<file path="config.mk">
export PLATFORM = ihp-sg13g2
export DESIGN_NAME = effect_sample_reader
export DESIGN_NICKNAME = d
export VERILOG_FILES = /design/src/rtl/effect_sample_reader.sv
export SDC_FILE = /design/constraint.sdc
export NUM_CORES = 1
export LEC_CHECK = 0
export CAP_MARGIN = 0
export CORE_ASPECT_RATIO = 2
export CORE_UTILIZATION = 60
export CTS_CLUSTER_DIAMETER = 40
export CTS_CLUSTER_SIZE = 8
export DETAILED_ROUTE_END_ITERATION = 10
export DONT_BUFFER_PORTS = 1
export GPL_TIMING_DRIVEN = 0
export PLACE_DENSITY = 0.78
export SLEW_MARGIN = 20
export SYNTH_ARGS = -nofsm -noshare
export SYNTH_HDL_FRONTEND = slang
export SYNTH_SLANG_ARGS = --single-unit
</file>
<file path="constraint.sdc">
create_clock -name clk -period 1.2 [get_ports clk]
set_input_delay 0.3 -clock clk [delete_from_list [all_inputs] [get_ports clk]]
set_output_delay 0.3 -clock clk [all_outputs]
set_load 0.05 [all_outputs]
</file>
<file path="src/rtl/effect_sample_reader.sv">
// Captures samples from an upstream effect block via a valid/ack handshake into a
// small FIFO, and drains one sample per audio tick toward the DAC path.
module effect_sample_reader #(
  parameter int data_width = 16,
  parameter int fifo_depth = 4
) (
  input  logic                          clk,
  input  logic                          reset,
  input  logic [data_width-1:0]         i_data,
  input  logic                          i_data_valid,
  output logic                          o_read_done,
  input  logic                          i_sample_tick,
  output logic [data_width-1:0]         o_sample,
  output logic                          o_sample_strobe,
  output logic [$clog2(fifo_depth):0]   o_fifo_level,
  output logic                          o_underrun,
  output logic [7:0]                    o_underrun_count
);

  localparam int AW = $clog2(fifo_depth);
  localparam int LW = AW + 1;
  localparam logic [LW-1:0] DEPTH_L = LW'(fifo_depth);

  typedef enum logic [1:0] {
    WAIT_VALID,
    ACK,
    WAIT_RELEASE
  } state_t;

  state_t                state;
  logic [data_width-1:0] mem [fifo_depth];
  logic [AW-1:0]         wr_ptr;
  logic [AW-1:0]         rd_ptr;
  logic                  wr_en;
  logic                  rd_en;

  // Both decisions use the occupancy before this edge, so a tick on an empty
  // FIFO is an underrun even when a write lands on the same edge.
  always_comb begin
    wr_en = 1'b0;
    rd_en = 1'b0;
    if (state == WAIT_VALID && i_data_valid && o_fifo_level != DEPTH_L)
      wr_en = 1'b1;
    if (i_sample_tick && o_fifo_level != '0)
      rd_en = 1'b1;
  end

  always_ff @(posedge clk) begin
    if (wr_en)
      mem[wr_ptr] <= i_data;
  end

  always_ff @(posedge clk or negedge reset) begin
    if (!reset) begin
      state            <= WAIT_VALID;
      wr_ptr           <= '0;
      rd_ptr           <= '0;
      o_fifo_level     <= '0;
      o_sample         <= '0;
      o_read_done      <= 1'b0;
      o_sample_strobe  <= 1'b0;
      o_underrun       <= 1'b0;
      o_underrun_count <= '0;
    end else begin
      case (state)
        WAIT_VALID:   if (wr_en) state <= ACK;
        ACK:          state <= WAIT_RELEASE;
        WAIT_RELEASE: if (!i_data_valid) state <= WAIT_VALID;
        default:      state <= WAIT_VALID;
      endcase

      o_read_done <= wr_en;

      if (wr_en)
        wr_ptr <= wr_ptr + 1'b1;
      if (rd_en) begin
        rd_ptr   <= rd_ptr + 1'b1;
        o_sample <= mem[rd_ptr];
      end

      case ({wr_en, rd_en})
        2'b10:   o_fifo_level <= o_fifo_level + 1'b1;
        2'b01:   o_fifo_level <= o_fifo_level - 1'b1;
        default: o_fifo_level <= o_fifo_level;
      endcase

      o_sample_strobe <= i_sample_tick;
      o_underrun      <= i_sample_tick && o_fifo_level == '0;
      if (i_sample_tick && o_fifo_level == '0 && o_underrun_count != '1)
        o_underrun_count <= o_underrun_count + 1'b1;
    end
  end

endmodule
</file>
==> run summary, run 1 <==
For the worst-skew pair, the clock arrives at the later sink with an insertion delay of 290 ps. The flow ran to the end, but the final reports show violations. The buffer cell driving the clock tree root is buf_8.

The placement row count is 43. The post-synthesis area per instance is ~28 um^2. Setup repair after global routing could not meet its margin everywhere. The CTS sink count came out at 100. The clock tree skew after final layout is 5.26 ps. The last weighted congestion value of the routability-driven placer is 0.472. The worst hold slack after final layout is 33.2 ps. The largest net degree at the start of global routing is 37. The number of warnings printed during yosys synthesis is 1. The sequential-to-total area share from yosys stat came out at 60.3%. The fraction of power consumed by the clock network came out at 20.2%. The internal power contribution came out at between 10 and 15 mW. The top achievable clock speed is 0.828 GHz. The share of total power consumed by net switching came out at 23.7%. The clock edge transition at the registers on the reported setup and hold paths is 30 ps. In this run the cell area measured after placement is 8660 um^2. The die is 117 um wide.

The setup slack on the worst flop-to-flop path is -7 ps. The most frequent cell on the critical path is buf_16. The checks that failed: fanout limit, setup timing. In this run the worst path has a maximum fanout of 8.

The die outline height is 200 um. The wire length of the first global-routing pass came out at 20400 um. The path class of the tightest hold or removal check is in -> reg.

The layout cell share with drive strength beyond 1 came out at 20.6%. The number of primary I/O pins is 50. The ratio of routed vias to standard cells came out at about 6.3. In the routed design, unresolved DRC markers number 0.

The final layout contains 428 nets. The overall via count from detail_route came out at between 2000 and 3000. After floorplanning, the core was sized to cover approximately 13000 um^2. The count of cell types in the netlist came out at 32. The gate count of the mapped netlist is 290. The number of setup violations in the final report came out at 8. The routed length per instance came out at roughly 32 um. The number of tap cells added at floorplan is 0. The effective utilization at floorplan came out at between 60% and 70%.

In the global route stage, overall resource usage came out at slightly above 8%. The H-tree level count is 4. The area growth from synthesis to layout came out at 25.2%. The transition time at the pin with the least slew margin came out at 315 ps. The worst-case IR drop observed on VDD is 17200 uV. The total die area is 23400 um^2. The post-layout minimum cycle time came out at 1210 ps.

In this design, the stage delay of the slowest critical-path cell is 280 ps. The number of antenna violations at the first check in global routing was 0. Registers are responsible for 54.6% of the overall power. The endpoint required time on the critical path came out at 1370 ps.

The nature of the critical path endpoint is a flop. The placed wire-length estimate came out at 9040 um. Summed over all layers, the routed wires come to 13300 um.

The worst setup path is launched from a flop. The minimum setup slack in the final design is -7.03 ps. The final critical path takes up 101% of the cycle. The post-route cell area came out at slightly above 10000 um^2. TritonCTS built the clock tree.

The critical path goes through buf_8, nor2_2, nand2_2, buf_1, nand4_1, buf_4, buf_16, buf_16, mux2_1. In this run the deepest clock path goes through 2 buffers. In this run the tool buffered the top-level ports with 0 buffer cells. The net switching power is 3.52 mW. In this run the tightest slew margin relative to its limit is ~90%. For this run the aggregate overflow at the end of global routing stands at 0. The total count of hold-check failures in the final report came out at 0. The tool flagged a number of max-cap violations equal to 0. Summed over all cells, the static leakage comes to 290 nW. The post-synthesis instance area came out at 8120 um^2. The combinational share of power is roughly a quarter. TritonCTS created 17 clock buffers. The synthesis-stage register bit count came out at 100. The power density normalized to cell area came out at 1460 nW/um^2. For this design, the slowest cell found on the critical path is dfrbpq_2. The repair_antennas step left the layout with diodes totalling 0. The number of antenna-violating nets in the routed design is 0. For this run, the detailed router's first-pass iteration total came to 4. The max-slew violation count came out at 0. The hold-fix buffer count after cts is 0. The starting DRC count in detailed routing is 95. The via count of the first global-routing pass is 2719. The arrival time of data at the critical path endpoint came out at approximately 1400 ps. The max-fanout violation count is 1. The critical path is of the reg -> reg type.
==> cell usage in the layout (no fill, tap or decap) <==
master / n
or2_1: 3
and2_2: 2
xor2_1: 1
a221oi_1: 1
o21ai_1: 8
inv_1: 18
mux4_1: 16
mux2_1: 60
a21o_1: 2
xnor2_1: 4
nand3_1: 7
buf_1: 18
nor2_1: 4
buf_4: 6
nand2b_2: 1
nand2_1: 7
a21oi_1: 3
nand4_1: 6
dfrbpq_2: 3
and2_1: 1
nand3b_1: 2
nor2b_1: 3
buf_16: 29
and3_1: 1
dfrbpq_1: 97
tiehi: 64
nor3_2: 2
buf_8: 11
a22oi_1: 1
nand2b_1: 4
nor2_2: 2
buf_2: 5
nand2_2: 1
nor3_1: 1
mux2_2: 24
==> metrics by stage <==
step | power, mW | TNS [ps] | std cells | setup slack (ps) | util (%)
after floorplan | 10.5 | 0 | 353 | 18.0 | -
after global placement | 11.1 | -5400 | 353 | -138 | 64.7
after detailed placement | 11.3 | -29800 | 365 | -578 | 65.3
after CTS | 14.8 | -80.2 | 412 | -43.1 | 75.3
after global routing | 15.4 | -2270 | 418 | -83.7 | 76.6
final | 14.8 | -25.9 | 418 | -7.03 | 76.6
==> critical path, delay by kind of cell (launching register included) <==
family | cells | cell delay [ps]
buffers and inverters | 5 | 490
flip-flops | 1 | 280
multiplexers | 1 | 130
AND/OR/NAND/NOR | 3 | 180
==> flip-flops by register name, indices dropped and copies added (netlist names), 2 cells and up <==
register	flops
state	2
o_sample	16
o_fifo_level	3
rd_ptr	2
mem	64
wr_ptr	2
o_underrun_count	8
==> path summary, 6_finish.rpt <==
kind / start / to / cells past startpoint
worst max-delay path: o_fifo_level[1] / mem[0][0] / 9
worst min-delay path: i_sample_tick / o_sample_strobe / 0
worst max register to register: o_fifo_level[1] / mem[0][0] / 9
worst min register to register: wr_ptr[1] / wr_ptr[1] / 1
max in group asynchronous: reset / o_sample[8] / 0
min in group asynchronous: reset / o_underrun_count[2] / 0
==> synth_stat cells <==
cell | instances | area share (%)
dfrbpq_1 | 100 | 60
mux2_1 | 60 | 13
mux2_2 | 24 | 5.9
mux4_1 | 16 | 7.5
buf_4 | 8 | 1.4
o21ai_1 | 8 | 0.89
nand2_1 | 7 | 0.63
nand3_1 | 7 | 0.78
inv_1 | 6 | 0.40
nand4_1 | 6 | 0.80
nor2_1 | 5 | 0.45
buf_16 | 4 | 2.2
nand2b_1 | 4 | 0.45
xnor2_1 | 4 | 0.72
a21oi_1 | 3 | 0.34
and2_1 | 3 | 0.34
nor2b_1 | 3 | 0.34
or2_1 | 3 | 0.34
a21o_1 | 2 | 0.31
buf_1 | 2 | 0.18
buf_2 | 2 | 0.22
nand3b_1 | 2 | 0.31
nor3_2 | 2 | 0.40
a221oi_1 | 1 | 0.18
a22oi_1 | 1 | 0.13
and3_1 | 1 | 0.16
nand2_2 | 1 | 0.13
nand2b_2 | 1 | 0.18
nor2_2 | 1 | 0.13
nor3_1 | 1 | 0.11
tiehi | 1 | 0.089
xor2_1 | 1 | 0.18
==> area by class of cell <==
| type | count | area, um^2 |
|---|---|---|
| repair buffers | 36 | 709 |
| plain buffers | 16 | 379 |
| multi-input cells | 167 | 2860 |
| flip-flops and latches | 100 | 4900 |
| clock buffers | 17 | 749 |
| inverters | 6 | 32.7 |
| clock inverters | 12 | 65.3 |
| fillers | 479 | 3100 |
| tie cells | 64 | 464 |
==> cell families after synthesis <==
| family | count (synthesis) | share of synthesized area (%) |
|---|---|---|
| muxes | 100 | 26.8 |
| DFF | 100 | 60.3 |
| and+or+nand+nor | 47 | 5.54 |
| buffers and inverters | 22 | 4.47 |
| AOI/OAI and AO/OA | 15 | 1.85 |
| xor gates and xnor gates | 5 | 0.894 |
| other | 1 | 0.0894 |
==> routing by layer <==
metal | GRT usage, % | vias to the layer above | part of all wire [%] | routed length, um
Metal5 | 0 | - | 0 | 0
Metal4 | 0 | 0 | 1.0 | 133
Metal3 | 10.2 | 33 | 36 | 4730
Metal2 | 24.3 | 1240 | 63 | 8390
Metal1 | - | 1341 | - | -
==> power groups by stage <==
stage	clock, mW	combinational, mW	sequential, mW
after CTS	3.03	3.62	8.13
final	3.00	3.74	8.11
after floorplan	0	2.65	7.87
after global placement	0	2.96	8.10
after global routing	3.15	3.99	8.25
after detailed placement	0	3.13	8.14
==> repair_timing <==
action | 4_1_cts | 5_1_grt
pin swaps | 6 | 5
setup endpoints to repair | 89 | 77
gates resized for setup | 50 | 12
setup buffers | 19 | 9
(Power assumes the default switching activity.)
==> run 2, diff against run 1 <==
--- a/config.mk
+++ b/config.mk
@@ -5,8 +5,10 @@
 export SDC_FILE = /design/constraint.sdc
 export NUM_CORES = 1
 export LEC_CHECK = 0
+export ABC_AREA = 1
 export CAP_MARGIN = 0
 export CORE_ASPECT_RATIO = 2
+export CORE_MARGIN = 25
 export CORE_UTILIZATION = 60
 export CTS_CLUSTER_DIAMETER = 40
 export CTS_CLUSTER_SIZE = 8
==> run 2 against run 1 <==
The flow still finishes with violations (fanout limit, setup timing). Worst setup slack worse by 23 ps. Final cell count up 48%. Count of clock-buffer cells in the layout did not move. Core utilization grew 4.7 points. First-iteration DRC count increased to 3.9 times the previous value. Sequential share of layout area down 2.7 points. Fmax shrank 1.9%. Via count grew 51%. Area after synthesis fell by 0.36%. Worst hold slack got worse by 2.3 ps. Register-to-register slack got worse by 20 ps. Critical endpoint is now mem[1][5].
==> run summary, run 2 <==
The effective utilization at floorplan came to 61.0% (-0.22 points). The area fraction in and, or, nand and nor cells after synthesis is 13.1% (+7.5 points). The post-route cell area is 10800 um^2 (+6.2%). The slowest library cell on the worst path is dfrbpq_2. The count of cell types in the netlist is 21 (-34%). The post-synthesis instance area came out at 8090 um^2 (-0.36%). The part of the cycle the worst path needs is 103% (+1.9 points). The max-fanout violation count came out at 1 (unchanged).

The die outline height is 214 um (+7.4%). The peak fanout along the critical path is 7 (-1). The minimum setup slack in the final design came to -30.1 ps (-23.1 ps).

The layout cell share with drive strength beyond 1 is 20.6% (+0.071 points). o21ai_1 is the most common cell in the netlist. The total routing resource utilization after global routing was 8.78% (+0.63 points). The power density normalized to cell area was 1350 nW/um^2 (-7.8%). The total buffers and inverters traversed by the critical path came to 4 (-1). Setup repair after global routing could not meet its margin everywhere. The largest net degree at the start of global routing is 37 (unchanged).

Of all cell types, the one taking the most synthesized area is dfrbpq_1. Among the stages of the critical path, the cell type that occurs most often is buf_8. The number of antenna violations at the first check in global routing came to 0 (unchanged). The area of placed instances came out at 8740 um^2 (+0.86%). The routed length per instance came out at 30.6 um (-3.5%). The clock edge transition at the registers on the reported setup and hold paths is 30 ps (about the same). Relative to the synthesized area, the layout overhead comes to 33.4%.

The class of the worst hold path is in -> reg. The number of detailed-routing iterations run before antenna repair was 4 (unchanged). The largest vdd supply drop is 10000 uV (-42%). The register with the most flip-flops in the final layout is mem. The DRC violations left was 0 (unchanged). Ranked by total cell area, the synthesized netlist is headed by dfrbpq_1, o21ai_1, nand2_1. The complex-gate fraction of the synthesized area is 15.3% (+13 points). The core area is 13300 um^2 (unchanged).

The clock tree skew after final layout is 4.79 ps (-0.465 ps). The worst-skew pair later-pin latency is 300 ps (about the same). The number of warnings printed during yosys synthesis came out at 1 (unchanged).

Sorting the synthesized cells by how often they occur yields o21ai_1, dfrbpq_1, nand2_1, inv_1, nor2_1. The count of maximum capacitance violations is 0 (unchanged). The nature of the critical path endpoint is a flop. The hold-fix buffer count after cts is 0 (unchanged). The number of setup violations in the final report is 10 (+2). The top achievable clock speed came out at 0.813 GHz (-1.9%). The library cells used most frequently in the layout, excluding fill and tap cells, are o21ai_1, dfrbpq_1, tiehi. The mux cell area share after synthesis is 3.59% (-23 points). The gate family responsible for the most delay along the worst path is buffers and inverters. The post-synthesis area per instance came out at 17.1 um^2 (-39%). For this run, the leading register cell type out of synthesis is dfrbpq_1. The uppermost layer routed is Metal5.

TritonCTS built the clock tree. The top-area cell type share of the netlist area is 60.6% (+0.22 points). The via count of the first global-routing pass is 3548 (+30%). The number of nets in the final layout came to 630 (+47%).

The worst relative slew slack is 86.5% (-0.98 points). The overall via count from detail_route is 3945 (+51%). The cell sitting at the root of the clock tree is a buf_8. The sequential-to-total area share from yosys stat came to 60.6% (+0.22 points). The Metal4 wire length is 1740 um (+1200%). The signal on the critical path passes through nor3_2, nor2_2, buf_8, nand3_1, buf_4, buf_8, buf_8, nand2_2, o21ai_1. The worst stage delay on the critical path is 290 ps (about the same). The leading cell type in the layout, fill and taps excluded is o21ai_1. The placement row count was 43 (unchanged). The leakage component of the power is 256 nW (-11%). The number of tap cells added at floorplan came out at 0 (unchanged). The clock tree buffer depth came out at 2 (unchanged). The number of buffers created by CTS is 17 (unchanged).

The ratio of routed vias to standard cells came to 6.36 (+1.7%). The last weighted congestion value of the routability-driven placer came out at 0.515 (+9.0%). The Metal3 wire length was 6760 um (+43%).

The arrival time of data at the critical path endpoint came out at 1400 ps (+20 ps). The wire length of the first global-routing pass came out at 26400 um (+29%). The transition time at the pin with the least slew margin is 340 ps (+24.5 ps). The number of diodes added for antenna fixing came out at 0 (unchanged). The flow ran to the end, but the final reports show violations. The number of primary I/O pins came out at 50 (unchanged).

The starting DRC count in detailed routing came out at 369 (+290%). STA classifies the critical path startpoint as a flop. The final reports fail on fanout limit, setup timing. The post-detailed-routing wire length came out at 19000 um (+43%). The setup slack after placement came out at -638 ps (-59.7 ps). By startpoint and endpoint, the worst setup path is classified as reg -> reg. The count of input and output buffers is 0 (unchanged). The placed wire-length estimate came out at 12600 um (+39%). The max-slew violation count came out at 0 (unchanged). The x dimension of the die is 132 um (+13%).

The total count of hold-check failures in the final report came out at 0 (unchanged). The H-tree level count came out at 4 (unchanged). The fraction of synthesized cell area in xor and xnor cells is 1.44% (+0.54 points). The total die area is 28300 um^2 (+21%). The synthesis-stage register bit count is 100 (unchanged).

The number of inserted filler cells in the final layout came out at 460 (-4.0%). The overall overflow remaining after global route came out at 0 (unchanged). The largest registers in the layout are mem x64, o_sample x16, o_underrun_count x8. The number of flip-flops in the largest register is 64 (unchanged). The post-layout minimum cycle time was 1230 ps (+23.1 ps). The gate count of the mapped netlist came out at 472 (+63%). The endpoint required time on the critical path was 1370 ps (about the same). The routed length on Metal2 is 10500 um (+25%). The main combinational cell family by area after synthesis is compound AO/OA/AOI/OAI gates. The CTS sink count is 100 (unchanged). The number of antenna-violating nets in the routed design is 0 (unchanged).
-- run 2: layout make-up --
type	count	area, um^2	area share (%)
tie cells	64	464	4.30
plain buffers	24	410	3.80
clock buffers	17	749	6.94
repair buffers	59	1060	9.82
clock inverters	12	65.3	0.605
flip-flops and latches	100	4910	45.5
multi-input cells	297	2860	26.5
inverters	47	269	2.49
-- run 2: final timing paths --
check                                startpoint               to  slack, ps  cells past startpoint
worst min-delay path              i_sample_tick  o_sample_strobe         30                      0
max in group asynchronous                 reset      o_sample[2]       1070                      0
worst max register to register  o_fifo_level[0]        mem[1][5]        -30                      9
worst min register to register        mem[3][3]        mem[3][3]        290                      2
min in group asynchronous                 reset      o_read_done        100                      0
worst max-delay path            o_fifo_level[0]        mem[1][5]        -30                      9
-- run 2: what timing repair did --
action                     in CTS  in global routing
setup endpoints to repair      92                 80
setup buffers                  16                 19
resized for setup              77                 71
hold endpoints to repair        0                  0
pin swaps                       9                 13
-- run 2: worst reg2reg max path: stages, from the launching register on --
cell and delay, ps:
dfrbpq_2 290, nor3_2 90, nor2_2 90, buf_8 100, nand3_1 130, buf_4 140
buf_8 90, buf_8 80, nand2_2 40, o21ai_1 60
-- run 2: logic make-up (layout without fill, tap and decap cells) --
logic type | after synthesis | in the layout
multiplexers | 16 | 16
buffers and inverters | 74 | 159
flip-flops | 100 | 100
AND/OR/NAND/NOR | 137 | 137
AO/OA/AOI/OAI | 136 | 136
XOR/XNOR | 8 | 8
other | 1 | 64
-- run 2: power by group --
group	switching, mW	total (mW)	internal (mW)
registers	1.25	7.75	6.50
logic	1.99	3.78	1.78
clock network	0.990	3.02	2.02
total	4.24	14.5	10.3
-- run 2: through the flow --
step	hold slack [ps]	instances	setup TNS (ps)	util, %	total power [mW]
global route	-3.51	620	-2250	81.4	15.1
detailed placement	282	560	-39250	65.9	10.4
finish	30.9	620	-80.2	81.4	14.5
floorplan	254	535	-2.45	-	9.39
CTS	21.0	602	-4.31	76.5	13.9
global placement	267	535	-18290	64.5	10.1
-- run 2: metal layers --
metal   track usage (%)  vias up
Metal1                -     1860
Metal2             25.4     1863
Metal3             11.3      220
Metal4            0.213        2
Metal5                0        -
==> run 3, diff against run 2 <==
--- a/config.mk
+++ b/config.mk
@@ -5,7 +5,6 @@
 export SDC_FILE = /design/constraint.sdc
 export NUM_CORES = 1
 export LEC_CHECK = 0
-export ABC_AREA = 1
 export CAP_MARGIN = 0
 export CORE_ASPECT_RATIO = 2
 export CORE_MARGIN = 25
==> run 3 against run 2 <==
The run ends with fanout limit unresolved. Fmax rose by 3.9%. Final cell count fell by 33%. First-iteration DRC count fell by 77%. Flip-flop and latch count did not move. Worst setup slack improved by 47 ps. Non-clock buffer count fell by 31. Worst hold slack improved by 5.4 ps. Core utilization fell by 6.2 points. Design area fell by 7.7%.
==> run summary, run 3 (synthesis gave the netlist of run 1 again) <==
The signal on the critical path passes through nand2b_2, nor2_2, buf_8, nand4_1, buf_4, buf_16, buf_16, mux2_1. The count of input and output buffers was 0 (unchanged). The clock tree buffer depth came out at 2 (unchanged). The internal power contribution came out at 11.2 mW (+8.7%). The starting DRC count in detailed routing was 85 (-77%). The utilization after layout came out at 75.1% (-6.2 points).

The kind of critical path is reg -> reg. The final reports fail on fanout limit. The number of antenna-violating nets in the routed design is 0 (unchanged).

The worst stage delay on the critical path came out at 190 ps (-100 ps). The peak fanout along the critical path came out at 8 (+1). The core area came out at 13300 um^2 (unchanged). The number of buffers created by CTS came out at 17 (unchanged). The post-route cell area is 9970 um^2 (-7.7%). The post-layout minimum cycle time was 1180 ps (-46.7 ps). The last weighted congestion value of the routability-driven placer is 0.508 (-1.2%).

The largest vdd supply drop was 18600 uV (+85%). The setup slack after placement is -568 ps (+69.6 ps). The minimum setup slack in the final design came out at 16.6 ps (+46.7 ps).

The number of tap cells added at floorplan is 0 (unchanged). The post-detailed-routing wire length is 13300 um (-30%). The number of nets in the final layout came to 428 (-32%). The net switching power came out at 3.48 mW (-18%). Leaving out fill and tap cells, the most frequent cells in the layout are dfrbpq_1, tiehi, mux2_1. The H-tree level count came out at 4 (unchanged). The part of the cycle the worst path needs is 98.6% (-3.9 points).

The min-delay analysis places its worst path in the category in -> reg. The DRC violations left came out at 0 (unchanged). The placement row count came out at 43 (unchanged). The clock edge transition at the registers on the reported setup and hold paths is 30 ps (about the same). The fraction of power consumed by the clock network came out at 20.3% (-0.4 points). The wire length of the first global-routing pass is 19600 um (-26%).

TritonCTS built the clock tree. The most frequent cell on the critical path is buf_16. The share of total power consumed by net switching came out at 23.7% (-5.4 points). The worst relative slew slack is 87.1% (+0.64 points). From synthesis to final layout, the design area changed by 22.7%.

The total count of hold-check failures in the final report is 0 (unchanged). Leaving out fill and tap cells, the most frequent cell in the layout is dfrbpq_1. The area of placed instances came to 8660 um^2 (-0.85%). The die outline height came out at 215 um (+0.14%). The overall via count from detail_route is 2563 (-35%). The max-slew violation count is 0 (unchanged).

The number of primary I/O pins came out at 50 (unchanged). The endpoint required time on the critical path came out at 1370 ps (about the same). The leakage component of the power is 294 nW (+15%).

The number of diodes added for antenna fixing is 0 (unchanged). The number of detailed-routing iterations run before antenna repair was 4 (unchanged). The via count of the first global-routing pass came out at 2581 (-27%). The power density normalized to cell area is 1470 nW/um^2 (+9.3%). The slowest stage of the critical path is the dfrbpq_1 cell. The total routing resource utilization after global routing is 6.51% (-2.3 points).

The clock tree skew after final layout is 8.46 ps (+3.66 ps). The worst setup path is captured at a flop. STA classifies the critical path startpoint as a flop.

The total negative slack is 0 ps (+80.2 ps). The count of maximum capacitance violations came to 0 (unchanged). The CTS sink count came to 100 (unchanged). The share of total power in sequential cells is 55.2% (+1.9 points).

The total die area is 28400 um^2 (+0.25%). The number of flip-flops in the largest register came out at 64 (unchanged). Setup repair after global routing could not meet its margin everywhere. The ratio of routed vias to standard cells came to 6.13 (-3.6%). The effective utilization at floorplan is 61.2% (+0.22 points).

The largest registers in the layout are mem x64, o_sample x16, o_underrun_count x8. mem holds more flip-flops than any other register. The tree is rooted in a buf_8. The transition time at the pin with the least slew margin came out at 323 ps (-16.1 ps).

The number of antenna violations at the first check in global routing came out at 0 (unchanged). The placed wire-length estimate came out at 9400 um (-25%). The flow ran to the end, but the final reports show violations. The largest net degree at the start of global routing is 37 (unchanged).

The combinational share of power came out at 24.5% (-1.5 points). The top achievable clock speed is 0.845 GHz (+3.9%). The worst-skew pair later-pin latency is 300 ps (about the same).

The max-fanout violation count is 1 (unchanged). The overall overflow remaining after global route came out at 0 (unchanged). The x dimension of the die is 132 um (+0.11%).

The number of setup violations in the final report is 0 (-10). The arrival time of data at the critical path endpoint was 1350 ps (-50 ps). The layout cell share with drive strength beyond 1 is 19.1% (-1.5 points).

The routed length per instance came to 31.9 um (+4.3%).
## run 3: final cells by class
| class | count | area, um^2 |
|---|---|---|
| inverter | 6 | 32.7 |
| multi-input combinational | 167 | 2850 |
| clock buffer | 17 | 749 |
| sequential | 100 | 4900 |
| clock inverter | 12 | 65.3 |
| tie | 64 | 464 |
| fill | 516 | 3300 |
| buffer | 14 | 288 |
| timing repair buffer | 38 | 608 |
## run 3: worst max-delay path: cells and delay by family, from the launching register on
family,cells,cell delay [ps]
buffers and inverters,4,390
AND/OR/NAND/NOR,3,350
flip-flops,1,190
multiplexers,1,140
## run 3: power by group through the flow
stage          Combinational, mW  Clock [mW]  Sequential (mW)
2_1_floorplan               2.65           0             7.87
3_3_place_gp                2.96           0             8.13
3_5_place_dp                3.13           0             8.17
4_1_cts                     3.55        3.02             8.16
5_1_grt                     3.83        3.15             8.27
6_report                    3.59        2.98             8.11
## run 3: metrics by stage
| stage | power (mW) | std cells | hold WS (ps) |
|---|---|---|---|
| 2_1_floorplan | 10.5 | 353 | 281 |
| 3_3_place_gp | 11.1 | 353 | 302 |
| 3_5_place_dp | 11.3 | 365 | 308 |
| 4_1_cts | 14.7 | 407 | 19.4 |
| 5_1_grt | 15.3 | 418 | 13.2 |
| 6_report | 14.7 | 418 | 36.3 |
## run 3: repair_timing
action                     in CTS  in global routing
hold buffers                    0                  0
setup endpoints to repair      89                 66
pin swaps                       6                  6
gates resized for setup        46                  7
gates cloned                    0                  0
setup buffers                  14                 13
## run 3: path summary, 6_finish.rpt
path	end	slack (ps)	start	cells after the start
setup / recovery	mem[3][6]	20	state[1]	8
hold reg to reg	mem[2][14]	320	mem[2][14]	1
setup reg to reg	mem[3][6]	20	state[1]	8
hold / removal	o_sample_strobe	40	i_sample_tick	0
max in group asynchronous	o_underrun_count[2]	1060	reset	0
min in group asynchronous	o_sample[5]	100	reset	0
## run 3: layer usage
layer / routed length, um / GRT usage [%] / up-vias
Metal1: - / - / 1336
Metal5: 0 / 0 / -
Metal4: 286 / 0 / 0
Metal3: 5030 / 8.88 / 55
Metal2: 8030 / 18.3 / 1172
